`config.mk`:
```
export PLATFORM = asap7
export DESIGN_NAME = mem_arbiter
export DESIGN_NICKNAME = d
export VERILOG_FILES = /design/src/rtl/mem_arbiter_pkg.sv /design/src/rtl/mem_arbiter_rr_arbiter2.sv /design/src/rtl/mem_arbiter.sv
export SDC_FILE = /design/constraint.sdc
export NUM_CORES = 1
export LEC_CHECK = 0
export BUFFER_PORTS_ARGS = -buffer_cell BUFx2_ASAP7_75t_R
export CAP_MARGIN = 30
export CELL_PAD_IN_SITES_DETAIL_PLACEMENT = 1
export CELL_PAD_IN_SITES_GLOBAL_PLACEMENT = 1
export CORE_ASPECT_RATIO = 0.5
export CORE_MARGIN = 0.5
export CORE_UTILIZATION = 35
export CORNER = BC
export CTS_CLUSTER_SIZE = 25
export DETAILED_ROUTE_END_ITERATION = 10
export GPL_TIMING_DRIVEN = 0
export PLACE_DENSITY_LB_ADDON = 0.1
export SKIP_CTS_REPAIR_TIMING = 1
export SYNTH_ARGS = -nofsm -noshare
export SYNTH_HDL_FRONTEND = slang
export SYNTH_SLANG_ARGS = --single-unit
```
`constraint.sdc`:
```
# times in ps, capacitances in fF
create_clock -name clk -period 220 [get_ports clk]
set_input_delay 11 -clock clk [delete_from_list [all_inputs] [get_ports clk]]
set_output_delay 11 -clock clk [all_outputs]
set_load 3 [all_outputs]
```
`src/rtl/mem_arbiter_pkg.sv`:
```
// mem_arbiter_pkg: shared state/port types and the round-robin pick rule for the memory arbiter
package mem_arbiter_pkg;
    typedef enum logic [1:0] {IDLE, ISSUE, WAIT, RESP} arb_state_t;
    typedef enum logic {GRANT_IC, GRANT_DC} arb_port_t;
    function automatic arb_port_t rr_pick(input logic ic, input logic dc, input arb_port_t last);
        return (ic && dc) ? ((last == GRANT_IC) ? GRANT_DC : GRANT_IC) : (dc ? GRANT_DC : GRANT_IC);
    endfunction
endpackage

```
`src/rtl/mem_arbiter_rr_arbiter2.sv`:
```
// rr_arbiter2: two-port round-robin grant; on a tie the port served last loses
module rr_arbiter2
    import mem_arbiter_pkg::*;
(
    input  logic clk,
    input  logic rst,
    input  logic req_ic,
    input  logic req_dc,
    input  logic upd,
    input  logic upd_dc,
    output logic grant_dc
);
    arb_port_t last_grant;
    always_ff @(posedge clk or posedge rst) begin
        if (rst)
            last_grant <= GRANT_IC;
        else if (upd)
            last_grant <= upd_dc ? GRANT_DC : GRANT_IC;
    end
    assign grant_dc = rr_pick(req_ic, req_dc, last_grant) == GRANT_DC;
endmodule

```
`src/rtl/mem_arbiter.sv`:
```
// mem_arbiter: serialises i_cache/d_cache line requests into word beats on one memory port
module mem_arbiter
    import mem_arbiter_pkg::*;
#(
    parameter int ADDR_W     = 16,
    parameter int WORD_W     = 16,
    parameter int LINE_WORDS = 4
) (
    input  logic                         clk,
    input  logic                         rst,
    input  logic                         ic_req_valid,
    output logic                         ic_req_ready,
    input  logic [ADDR_W-1:0]            ic_req_addr,
    output logic                         ic_resp_valid,
    output logic [LINE_WORDS*WORD_W-1:0] ic_resp_data,
    input  logic                         dc_req_valid,
    output logic                         dc_req_ready,
    input  logic                         dc_req_write,
    input  logic [ADDR_W-1:0]            dc_req_addr,
    input  logic [LINE_WORDS*WORD_W-1:0] dc_req_wdata,
    output logic                         dc_resp_valid,
    output logic [LINE_WORDS*WORD_W-1:0] dc_resp_data,
    output logic                         mem_valid,
    input  logic                         mem_ready,
    output logic                         mem_write,
    output logic [ADDR_W-1:0]            mem_addr,
    output logic [WORD_W-1:0]            mem_wdata,
    input  logic                         mem_rvalid,
    input  logic [WORD_W-1:0]            mem_rdata
);
    localparam int BEAT_W = $clog2(LINE_WORDS);
    localparam logic [ADDR_W-1:0] OFF_MASK = ADDR_W'(LINE_WORDS * WORD_W / 8 - 1);
    localparam logic [ADDR_W-1:0] WORD_BYTES = ADDR_W'(WORD_W / 8);
    localparam logic [BEAT_W-1:0] LAST_BEAT = BEAT_W'(LINE_WORDS - 1);

    arb_state_t state, state_nx;
    arb_port_t port;
    logic [BEAT_W-1:0] beat;
    logic write;
    logic [ADDR_W-1:0] line_addr;
    logic [LINE_WORDS-1:0][WORD_W-1:0] line_buf;
    logic grant_dc, accept, advance, capture, last;

    rr_arbiter2 u_rr (
        .clk(clk),
        .rst(rst),
        .req_ic(ic_req_valid),
        .req_dc(dc_req_valid),
        .upd(state == RESP),
        .upd_dc(port == GRANT_DC),
        .grant_dc(grant_dc)
    );

    assign last = beat == LAST_BEAT;

    always_comb begin
        state_nx = state;
        accept = 1'b0;
        advance = 1'b0;
        capture = 1'b0;
        case (state)
            IDLE: begin
                accept = !rst && (ic_req_valid || dc_req_valid);
                state_nx = accept ? ISSUE : IDLE;
            end
            ISSUE: if (mem_ready) begin
                state_nx = !write ? WAIT : (last ? RESP : ISSUE);
                advance = write && !last;
            end
            WAIT: if (mem_rvalid) begin
                capture = 1'b1;
                state_nx = last ? RESP : ISSUE;
                advance = !last;
            end
            default: state_nx = IDLE;
        endcase
    end

    // Fills start from a zeroed buffer so a write's data never leaks into a later fill response
    always_ff @(posedge clk or posedge rst) begin
        if (rst) begin
            state <= IDLE;
            port <= GRANT_IC;
            beat <= '0;
            write <= 1'b0;
            line_addr <= '0;
            line_buf <= '0;
        end else begin
            state <= state_nx;
            if (accept) begin
                port <= grant_dc ? GRANT_DC : GRANT_IC;
                write <= grant_dc && dc_req_write;
                line_addr <= (grant_dc ? dc_req_addr : ic_req_addr) & ~OFF_MASK;
                line_buf <= (grant_dc && dc_req_write) ? dc_req_wdata : '0;
                beat <= '0;
            end else if (advance)
                beat <= beat + 1'b1;
            if (capture)
                line_buf[beat] <= mem_rdata;
        end
    end

    assign ic_req_ready = accept && !grant_dc;
    assign dc_req_ready = accept && grant_dc;
    assign mem_valid = state == ISSUE;
    assign mem_write = mem_valid && write;
    assign mem_addr = mem_valid ? line_addr + ADDR_W'(beat) * WORD_BYTES : '0;
    assign mem_wdata = mem_write ? line_buf[beat] : '0;
    assign ic_resp_valid = state == RESP && port == GRANT_IC;
    assign dc_resp_valid = state == RESP && port == GRANT_DC;
    assign ic_resp_data = ic_resp_valid ? line_buf : '0;
    assign dc_resp_data = (dc_resp_valid && !write) ? line_buf : '0;
endmodule
```
# --- Word-level counts from Yosys, hierarchy flattened ---
# Cells that the tools add are included.
word_totals:
  ramBits: 0
  n_memories: 0
  reg_bits: 84
  word_cells: 72
  out_inout_bits: 166
  romBits: 0
  latchBits: 0
op_classes:
  n_mux: 32
  n_bitwise: 1
  div_mod_pow: 0
  n_shift: 0
  order_cmp: 2
  mul: 0
  n_reduce_logical: 19
  add_sub_neg: 2
  eq_ne: 6
ops:
  columns: ["op", "count"]
  rows:
  - ["$mux 64", 5]
  - ["$mux 16", 5]
  - ["$bwmux 64", 1]
  - ["$bmux 16 s2", 1]
  - ["$demux 16 s2", 1]
  - ["$add 16x3->16", 1]
  - ["$mux 2", 6]
  - ["$logic_and 1x1->1", 11]
  - ["$mux 1", 11]
  - ["$eq 2x2->1 const B", 3]
  - ["$pmux 2 s3", 1]
  - ["$logic_not 1->1", 4]
  - ["$lt 2x3->1 const B", 1]
  - ["$add 2x1->2 const B", 1]
  - ["$eq 2x1->1 const B", 1]
  - ["$ge 2x1->1 const B", 1]
  - ["$logic_not 2->1", 1]
  - ["$ne 2x1->1 const B", 1]
  - ["$ne 2x2->1 const B", 1]
  - ["$pmux 1 s2", 1]
  - ["$reduce_and 2->1", 1]
  - ["$reduce_bool 2->1", 1]
  - ["$logic_or 1x1->1", 1]
  - ["$not 1->1", 1]

# --- Longest topological paths before layout ---
# Gate-level depths: netlist of the first run.
depth:
  depth_word: 7
  ltp_mapped: 6

# --- Hierarchy ---
# From an unflattened synthesis of the first run, not the netlist that was laid out.
hier_totals:
  hier_cells: 672
  hier_area_um2: 87.334
modules_own_cells:
  columns: ["mod", "cells_each", "area_each_um2", "instances"]
  rows:
  - ["mem_arbiter", 665, 86.532, 1]
  - ["rr_arbiter2", 7, 0.802, 1]

# --- Worst setup path before layout of the first run ---
# No wires, ideal clock.
synth_timing:
  kind: "input port to flip-flop"
  startpoint: "input port rst"
  endpoint: "register line_buf[15] (netlist name)"
  slack_ps: -17.9
  path_buffers: 2
  required_time_ps: 205.4
  setup_ps: 14.6
  cell_stages: 6
  arrival_ps: 223.2
  cell_sequence: "INVx2 > BUFx2 > BUFx2 > AND4x1 > AO21x1 > OA22x2"
synth_between:
  elab_chain_cells: 6
synth_lines:
  columns: ["item", "line_no", "source"]
  rows:
  - ["from (decl)", "mem_arbiter.sv:10", "input logic rst,"]
  - ["$logic_not 1->1 (no source line) (*)", null, null]
  - ["$logic_and 1x1->1 (*)", "mem_arbiter.sv:63", "accept = !rst && (ic_req_valid || dc_req_valid);"]
  - ["$mux 1 (*)", "mem_arbiter.sv:61", "case (state)"]
  - ["$mux 64 (*)", "mem_arbiter.sv:90", "if (accept) begin"]
  - ["$bwmux 64", "mem_arbiter.sv:99", "line_buf[beat] <= mem_rdata;"]
  - ["$mux 64 (*)", "mem_arbiter.sv:98", "if (capture)"]
  - ["to (signal assigned)", "mem_arbiter.sv:94", "line_buf <= (grant_dc && dc_req_write) ? dc_req_wdata : '0;"]
  - ["to (signal, indexed assignment)", "mem_arbiter.sv:99", null]
  - ["to (decl)", "mem_arbiter.sv:41", "logic [LINE_WORDS-1:0][WORD_W-1:0] line_buf;"]
# Mark *: on every way between the ends. The rest lies on a longest branch, timed or not.
# A chain may end at the register's enable or synchronous reset.

# --- Worst setup path in the final report of the first run ---
layout_timing:
  startpoint: "register state[0]"
  endpoint: "output port dc_resp_data[3]"
layout_between:
  elab_chain_cells: 4
layout_lines:
  columns: ["item", "line_no", "source"]
  rows:
  - ["from (decl)", "mem_arbiter.sv:36", "arb_state_t state, state_nx;"]
  - ["from (signal assigned)", "mem_arbiter.sv:89", "state <= state_nx;"]
  - ["$eq 2x2->1", "mem_arbiter.sv:110", "assign dc_resp_valid = state == RESP && port == GRANT_DC;"]
  - ["$logic_and 1x1->1", "mem_arbiter.sv:110", null]
  - ["$logic_and 1x1->1", "mem_arbiter.sv:112", "assign dc_resp_data = (dc_resp_valid && !write) ? line_buf : '0;"]
  - ["$mux 64", "mem_arbiter.sv:112", null]
  - ["to (decl)", "mem_arbiter.sv:22", "output logic [LINE_WORDS*WORD_W-1:0] dc_resp_data,"]
# No other way between the ends.

==> results of run 1 <==
[worst max path at each step]
stage / endpoint / slack [ps] / startpoint
5_1_grt: dc_resp_data[3] / -26 / state[0]
2_1_floorplan: line_buf[15] / 20 / rst
3_5_place_dp: line_buf[57] / -13 / rst
4_1_cts: ic_resp_data[35] / -45 / state[1]
3_3_place_gp: line_buf[57] / -47 / rst
6_report: dc_resp_data[3] / -18 / state[0]
[metal layers]
metal  share of wire, %  wire length, µm
M7                    0                0
M6                    0                0
M5                  4.2              156
M4                  9.9              366
M3                   47             1730
M2                   39             1430
[cells in the mapped netlist, drive strengths merged]
master / n / area share, %
OAI21: 1 / 0.12
OA211: 36 / 4.4
INV: 58 / 2.7
NOR2: 194 / 18
AO222: 13 / 2.4
AND5: 3 / 0.55
OA22: 64 / 9.8
BUF: 80 / 7.3
DFFASRHQN: 84 / 33
AO21: 68 / 6.2
AOI21: 1 / 0.12
AND3: 18 / 1.6
TIELO: 1 / 0.046
OR2: 3 / 0.27
OA21: 18 / 1.9
AND4: 66 / 7.0
NAND2: 37 / 3.4
OR4: 1 / 0.11
OR3: 7 / 0.69
AO22: 1 / 0.14
TIEHI: 1 / 0.046
[metrics by stage]
stage | cell area [µm²] | util, % | setup TNS (ps) | std cells | total power, W
6_report | 145 | 53.5 | -1685 | 1344 | 0.00423
5_1_grt | 145 | 53.5 | -2773 | 1344 | 0.00436
4_1_cts | 125 | 46.1 | -5347 | 1217 | 0.00374
3_5_place_dp | 122 | 45.1 | -91.9 | 1201 | 0.00322
3_3_place_gp | 122 | 45.0 | -402 | 1200 | 0.00320
2_1_floorplan | 99.2 | - | 0 | 838 | 0.00279
[power groups by stage]
stage / Sequential [W] / Clock, W / Combinational, W
after global routing: 0.00132 / 0.000544 / 0.00249
after CTS: 0.00127 / 0.000525 / 0.00194
after floorplan: 0.00122 / 0 / 0.00157
after global placement: 0.00128 / 0 / 0.00192
final: 0.00130 / 0.000521 / 0.00241
after detailed placement: 0.00128 / 0 / 0.00194
[cells by family (layout without fill, tap and decap cells)]
logic type      Yosys count  after routing  synth area share (%)
simple gates            329            329                  31.5
other cells               2             85                0.0915
buf+inv                 138            558                  10.1
compound gates          202            202                  25.1
flops                    84             84                  33.3
[flip-flops by register name, indices dropped and copies added, names as in the netlist]
signal	count
write	1
u_rr.last_grant	1
beat	2
line_buf	64
line_addr	13
state	2
port	1
[final cells by class]
cell class | instances | area share, %
multi-input combinational | 531 | 38.6
timing repair buffer | 406 | 24.5
sequential | 84 | 22.0
buffer | 78 | 6.99
tie | 85 | 2.56
inverter | 58 | 1.82
tap | 86 | 1.73
clock buffer | 14 | 1.70
clock inverter | 2 | 0.111
[critical path, cell delays in order, from the launching register on]
cell and delay (ps):
DFFASRHQNx1 47, BUFx6f 18, OR3x1 21, OR2x2 24, BUFx12f 17, BUFx6f 21
NOR2x1 8, BUFx2 18
==> impl_metrics.py, run 1 <==
metrics = {
    "setup_path": {
        "cp.required_ps": 209,
        "r2r_end": "line_buf[9]",
        "cp_max_fo": 8,
        "rr_startpoint": "state[1]",
        "critical_path_class": "flop to output pin",
        "critPathLaunchType": "flop",
        "reg2regPathDepth": 6,
        "crit_path_end_kind": "output pin",
        "rrSetupSlack_ps": -0.6,
        "cp.arrival_ps": 227,
    },
    "global_routing": {
        "grt_pass1_vias": 8769,
        "grt_max_degree": 62,
        "grt_pass1_wl_mm": 4.83,
        "grt_use_m4_pct": 4.25,
        "grt_util_m3_pct": 24.5,
        "grt.total_usage_pct": 13.0,
        "grt-ovfl-total": 0,
        "grt_util_m2_pct": 31.1,
        "busiest_layer": "M2",
    },
    "power": {
        "switching_share_pct": 42.0,
        "power_frac_seq_pct": 30.7,
        "pwr-share-comb_pct": 57.0,
        "powerDensity_nw_per_um2": 29200,
        "p_leak_nw": 96.4,
        "intPower_w": 0.00245,
        "ir_worst_vdd_v": 0.0103,
        "switchingPower_w": 0.00177,
        "power_frac_clock_pct": 12.3,
    },
    "detailed_routing": {
        "drtAntennaViolNets": 0,
        "post_drt_wl_per_cell_um": 2.74,
        "initialDrtViolationCount": 168,
        "wl_mm": 3.69,
        "vias": 10066,
        "drc": 0,
        "firstDrtPassIters": 4,
        "vias_per_cell": 7.49,
    },
    "floorplan": {
        "core_um2": 271,
        "die_width_um": 24.4,
        "initial_utilization_pct": 35.3,
        "die_y_um": 12.7,
        "row_count": 43,
        "top_level_ports": 285,
        "dieArea_um2": 309,
    },
    "layout": {
        "diodes": 0,
        "ff_latch_area_um2": 31.8,
        "multi_input_comb_area_um2": 56.0,
        "fin_nets": 1372,
        "area_growth_pct": 51.7,
        "final_cell_mix": "298 x BUFx2, 162 x NOR2x1, 98 x BUFx3",
        "layout_commonest_cell": "BUFx2",
        "drive_gt1_share_pct": 53.7,
        "fillers": 2029,
    },
    "sta": {
        "max_freq_ghz": 4.20,
        "drv_slew": 0,
        "slew_headroom_pct": 73.7,
        "hold_viol_final": 0,
        "rsz0062_at_grt": "true",
        "finalSetupViolCount": 133,
        "fin_crit_ps": 238,
        "fin_hold_ws_ps": 1.37,
        "fin_crit_sh_pct": 108,
        "worstMarginPinSlew_ps": 84.2,
        "worst_slack_ps": -18.1,
        "fin_skew_ps": 2.19,
    },
    "hold_path": {
        "hold_end": "line_buf[11]",
        "hold_depth": 3,
        "hold_start": "mem_rdata[11]",
        "hold_path.class": "input pin to flop",
    },
    "clocking": {
        "cts_buffers": 9,
        "cts_root_buffer": "BUFx8",
        "h-tree-depth": 3,
        "clock_latency_ps": 43,
        "clk_pin_slew_ps": 14,
        "clock_path_buffers": 2,
        "cts_tree": "built",
        "cts.sink_count": 84,
    },
    "synth": {
        "synth-seq-cells": 84,
        "syn_area_um2": 95.6,
        "synth-seq-area-share_pct": 33.3,
        "synth_cell_types": 29,
        "avgSynthCellArea_um2": 0.127,
        "syn_inst": 755,
        "yosysWarnings": 1,
    },
    "placement": {
        "port_buffers": 276,
        "dp_slack_ps": -12.7,
        "globalplace.congestion": 0.589,
        "dp_hpwl_mm": 2.68,
    },
    "outcome": {
        "violations": "negative setup slack",
        "status": "complete, but fails checks",
    },
    "flow_run": {
        "cap_viol_max_count": 0,
    },
}
(Power assumes the default switching activity.)
==> run 2, diff against run 1 <==
--- a/config.mk
+++ b/config.mk
@@ -17,6 +17,7 @@
 export DETAILED_ROUTE_END_ITERATION = 10
 export GPL_TIMING_DRIVEN = 0
 export PLACE_DENSITY_LB_ADDON = 0.1
+export SETUP_SLACK_MARGIN = 50.0
 export SKIP_CTS_REPAIR_TIMING = 1
 export SYNTH_ARGS = -nofsm -noshare
 export SYNTH_HDL_FRONTEND = slang
==> run 2 against run 1 <==
Fmax fell by 4.5%. Clock power fell by 6.9%. Worst setup slack got worse by 11 ps. Count of clock-buffer cells in the layout fell by 1. Power fell by 1.7%. Sequential share of layout area rose by 0.29 points. Worst hold slack improved by 2.5 ps. Register-to-register slack improved by 12 ps. Clock skew rose by 0.85 ps. Routed wire length fell by 2.1%. Critical path type unchanged. First-iteration DRC count rose by 42%. The flow still finishes with violations (negative setup slack). Sequential cell count did not move.
==> impl_metrics.py, run 2 (synthesis results as in run 1) <==
metrics = {
    "global_routing": {
        "grt.total_usage_pct": 13.1,
        "grt_pass1_vias": 8779,
        "grt_pass1_wl_mm": 4.89,
        "grt-ovfl-total": 0,
        "grt_max_degree": 94,
    },
    "sta": {
        "fin_crit_sh_pct": 113,
        "drv_slew": 0,
        "slew_headroom_pct": 37.7,
        "fin_skew_ps": 3.03,
        "hold_viol_final": 0,
        "finalSetupViolCount": 136,
        "fin_crit_ps": 249,
        "rsz0062_at_grt": "true",
        "max_freq_ghz": 4.01,
        "worst_slack_ps": -29.5,
        "fin_hold_ws_ps": 3.89,
        "worstMarginPinSlew_ps": 199,
    },
    "setup_path": {
        "rr_startpoint": "state[0]",
        "cp_max_fo": 10,
        "critPathLaunchType": "flop",
        "reg2regPathDepth": 6,
        "critical_path_class": "flop to output pin",
        "cp.arrival_ps": 239,
        "crit_path_end_kind": "output pin",
        "cp.required_ps": 209,
        "rrSetupSlack_ps": 11,
        "r2r_end": "line_buf[10]",
    },
    "clocking": {
        "cts_root_buffer": "BUFx8",
        "clock_path_buffers": 2,
        "cts_tree": "built",
        "clock_latency_ps": 44,
        "clk_pin_slew_ps": 14,
        "cts.sink_count": 84,
        "cts_buffers": 9,
        "h-tree-depth": 3,
    },
    "layout": {
        "drive_gt1_share_pct": 53.3,
        "area_growth_pct": 49.7,
        "largest_reg_flops": 64,
        "final_cell_mix": "316 x BUFx2, 170 x NOR2x1, 92 x BUFx3",
        "layout_commonest_cell": "BUFx2",
        "largest_register": "line_buf",
        "fin_nets": 1370,
        "top_regs": "line_buf x64, line_addr x13",
        "diodes": 0,
        "final_area_um2": 143,
    },
    "detailed_routing": {
        "drtAntennaViolNets": 0,
        "wl_mm": 3.61,
        "post_drt_wl_per_cell_um": 2.69,
        "routed-wl-m4_um": 366,
        "wl_m3_mm": 1.68,
        "vias_per_cell": 7.45,
        "drc": 0,
        "firstDrtPassIters": 5,
        "vias": 9997,
        "wl_m2_mm": 1.41,
        "initialDrtViolationCount": 239,
    },
    "outcome": {
        "status": "complete, but fails checks",
        "violations": "negative setup slack",
    },
    "power": {
        "switching_share_pct": 42.3,
        "p_leak_nw": 93.2,
        "intPower_w": 0.00240,
        "powerDensity_nw_per_um2": 29000,
        "power_frac_clock_pct": 11.7,
        "power_frac_seq_pct": 31.2,
        "pwr-share-comb_pct": 57.2,
        "ir_worst_vdd_v": 0.00858,
        "switchingPower_w": 0.00176,
    },
    "floorplan": {
        "die_width_um": 24.4,
        "top_level_ports": 285,
        "initial_utilization_pct": 35.3,
        "dieArea_um2": 309,
        "die_y_um": 12.7,
        "row_count": 43,
        "core_um2": 271,
    },
    "placement": {
        "port_buffers": 276,
        "dp_hpwl_mm": 2.68,
        "globalplace.congestion": 0.581,
        "place_area_um2": 125,
    },
    "hold_path": {
        "hold_start": "ic_req_valid",
        "hold_end": "line_addr[11]",
        "hold_depth": 3,
        "hold_path.class": "input pin to flop",
    },
    "flow_run": {
        "cap_viol_max_count": 0,
    },
}
==> run 2: worst max path at each step <==
stage	from	endpoint	cells after the start
after floorplan	state[0]	dc_resp_data[33]	6
after global placement	rst	line_buf[60]	7
after detailed placement	rst	line_buf[58]	7
after CTS	state[0]	dc_resp_data[26]	7
after global routing	state[0]	dc_resp_data[23]	8
final	state[0]	dc_resp_data[31]	8
==> run 2: routing by layer <==
layer,vias up,global-route usage [%],part of all wire [%]
M7,-,0,0
M3,751,25.0,46
M5,2,4.08,4.5
M2,5475,31.0,39
M1,3545,-,-
M6,0,0,0
M4,224,4.04,10
==> run 2: power by group through the flow <==
stage / logic (W) / clock network, W / registers [W]
after floorplan: 0.00166 / 0 / 0.00125
after global placement: 0.00201 / 0 / 0.00131
after detailed placement: 0.00202 / 0 / 0.00131
after CTS: 0.00203 / 0.000491 / 0.00130
after global routing: 0.00246 / 0.000512 / 0.00132
final: 0.00238 / 0.000485 / 0.00130
==> run 2: critical path, cell delays in order, from the launching register on <==
cell	delay, ps
DFFASRHQNx1	50
BUFx6f	19
OR3x1	23
OR2x2	21
BUFx12f	15
BUFx3	18
BUFx12f	14
NOR2x1	7
BUFx2	17
==> run 2: final cells by class <==
type                       count  area, µm²
clock buffer                  13       2.19
tap                           86       2.51
inverter                      58       2.65
sequential                    84       31.8
buffer                        80       10.6
clock inverter                 3      0.219
multi-input combinational    531       55.8
fill                        2042        128
timing repair buffer         402       33.5
tie                           85       3.72
==> run 2: metrics by stage <==
step	cells	TNS, ps	worst slack, ps	utilization (%)	power [W]
6_report	1342	-2588	-29.5	52.8	0.00416
5_1_grt	1342	-3672	-38.1	52.8	0.00429
4_1_cts	1216	-4270	-43.3	47.2	0.00382
3_5_place_dp	1200	-65.9	-10.0	46.3	0.00334
3_3_place_gp	1200	-28.5	-5.14	46.3	0.00331
2_1_floorplan	838	0	42.2	-	0.00291
==> run 3, diff against run 2 <==
--- a/config.mk
+++ b/config.mk
@@ -19,6 +19,7 @@
 export PLACE_DENSITY_LB_ADDON = 0.1
 export SETUP_SLACK_MARGIN = 50.0
 export SKIP_CTS_REPAIR_TIMING = 1
+export SLEW_MARGIN = 10
 export SYNTH_ARGS = -nofsm -noshare
 export SYNTH_HDL_FRONTEND = slang
 export SYNTH_SLANG_ARGS = --single-unit
==> constraint.sdc (replaced) <==
# times in ps, capacitances in fF
create_clock -name clk -period 220 [get_ports clk]
set_input_delay 44 -clock clk [delete_from_list [all_inputs] [get_ports clk]]
set_output_delay 44 -clock clk [all_outputs]
set_load 3 [all_outputs]
==> run 3 against run 2 <==
The flow still finishes with violations (negative setup slack). Power increased by 12%. Worst hold slack improved by 12 ps. Sequential cell count unchanged. Die area unchanged. First-iteration DRC count decreased by 23%.
==> impl_metrics.py, run 3 (synthesis results as in run 1) <==
metrics = {
    "clocking": {
        "clock_latency_ps": 44,
        "h-tree-depth": 3,
        "clock_path_buffers": 2,
        "cts_buffers": 9,
        "clk_pin_slew_ps": 13,
        "cts_root_buffer": "BUFx8",
        "cts.sink_count": 84,
        "cts_tree": "built",
    },
    "layout": {
        "layout_commonest_cell": "BUFx2",
        "fin_nets": 1337,
        "drive_gt1_share_pct": 58.5,
        "largest_register": "line_buf",
        "area_growth_pct": 62.0,
        "fillers": 1953,
        "ff_latch_area_um2": 31.8,
        "top_regs": "line_buf x64, line_addr x13",
        "final_cell_mix": "168 x BUFx2, 139 x BUFx6f, 100 x BUFx3",
        "multi_input_comb_area_um2": 60.4,
        "diodes": 0,
        "largest_reg_flops": 64,
    },
    "setup_path": {
        "critical_path_class": "flop to output pin",
        "cp.arrival_ps": 235,
        "cp_max_fo": 8,
        "cp.required_ps": 176,
        "crit_path_end_kind": "output pin",
        "critPathLaunchType": "flop",
    },
    "power": {
        "p_leak_nw": 112,
        "switching_share_pct": 42.4,
        "powerDensity_nw_per_um2": 30200,
        "intPower_w": 0.00269,
        "power_frac_clock_pct": 10.2,
        "power_frac_seq_pct": 29.4,
        "switchingPower_w": 0.00198,
        "pwr-share-comb_pct": 60.4,
        "power.total_w": 0.00468,
        "ir_worst_vdd_v": 0.00960,
    },
    "sta": {
        "fin_crit_sh_pct": 127,
        "fin_crit_ps": 279,
        "worst_slack_ps": -59.0,
        "hold_viol_final": 0,
        "worstMarginPinSlew_ps": 157,
        "max_freq_ghz": 3.58,
        "finalSetupViolCount": 158,
        "drv_slew": 0,
        "fin_skew_ps": 3.25,
        "rsz0062_at_grt": "true",
        "slew_headroom_pct": 51.0,
    },
    "detailed_routing": {
        "firstDrtPassIters": 5,
        "drtAntennaViolNets": 0,
        "vias": 10115,
        "wl_mm": 3.79,
        "wl_m2_mm": 1.50,
        "vias_per_cell": 7.73,
        "post_drt_wl_per_cell_um": 2.89,
        "topRoutingLayerUsed": "M5",
        "initialDrtViolationCount": 183,
        "wl_m3_mm": 1.74,
        "drc": 0,
        "routed-wl-m4_um": 387,
    },
    "placement": {
        "dp_slack_ps": -22.5,
        "globalplace.congestion": 0.589,
        "dp_hpwl_mm": 2.73,
        "port_buffers": 276,
    },
    "floorplan": {
        "die_y_um": 12.7,
        "row_count": 43,
        "top_level_ports": 285,
        "core_um2": 271,
        "dieArea_um2": 309,
        "initial_utilization_pct": 35.3,
        "die_width_um": 24.4,
    },
    "global_routing": {
        "grt_max_degree": 94,
        "grt-ovfl-total": 0,
        "grt_pass1_vias": 8851,
        "grt.total_usage_pct": 13.2,
        "grt_pass1_wl_mm": 4.92,
    },
    "outcome": {
        "status": "complete, but fails checks",
        "violations": "negative setup slack",
    },
    "hold_path": {
        "hold_path.class": "input pin to flop",
    },
    "flow_run": {
        "cap_viol_max_count": 0,
    },
}
run 3: layout make-up:
type,instances,share of cell area [%]
clock inverter,3,0.151
tie,85,2.40
clock buffer,13,1.37
inverter,58,1.78
tap,86,1.62
timing repair buffer,369,25.2
buffer,80,7.92
sequential,84,20.6
multi-input combinational,531,39.0
run 3: stage by stage:
| stage | instances | hold WS, ps | setup TNS (ps) | util, % | cell area (µm²) |
|---|---|---|---|---|---|
| global placement | 1200 | 51.4 | -2009 | 48.2 | 131 |
| detailed placement | 1200 | 51.1 | -2156 | 48.2 | 131 |
| CTS | 1216 | 14.0 | -9428 | 49.1 | 133 |
| finish | 1309 | 15.8 | -7451 | 57.2 | 155 |
| floorplan | 838 | 48.5 | 0 | - | 108 |
| global route | 1309 | 13.7 | -8231 | 57.2 | 155 |
run 3: worst paths after layout:
path / from / endpoint / slack (ps) / cells past startpoint
min in group asynchronous: rst / write / 52 / 4
hold reg to reg: port / port / 52 / 2
hold / removal: ic_req_addr[5] / line_addr[5] / 16 / 2
setup reg to reg: state[1] / line_buf[55] / 2 / 9
setup / recovery: state[1] / ic_resp_data[9] / -59 / 7
max in group asynchronous: rst / line_buf[9] / 111 / 4
run 3: power by group through the flow:
| stage | sequential [W] | combinational, W | clock (W) |
|---|---|---|---|
| global route | 0.00140 | 0.00291 | 0.000496 |
| global placement | 0.00138 | 0.00212 | 0 |
| detailed placement | 0.00138 | 0.00213 | 0 |
| floorplan | 0.00132 | 0.00176 | 0 |
| CTS | 0.00137 | 0.00214 | 0.000476 |
| finish | 0.00137 | 0.00283 | 0.000475 |
run 3: layer usage:
layer,GRT usage (%),vias up
M3,25.1,780
M6,0,0
M2,31.6,5633
M7,0,-
M4,3.87,223
M1,-,3479
M5,3.89,0
run 3: critical path, stage by stage, from the launching register on:
cell and delay, ps:
DFFASRHQNx1 53, BUFx6f 21, OR3x2 31, BUFx12f 17, BUFx3 20, BUFx12f 14, NOR2x2 9, BUFx6f 14
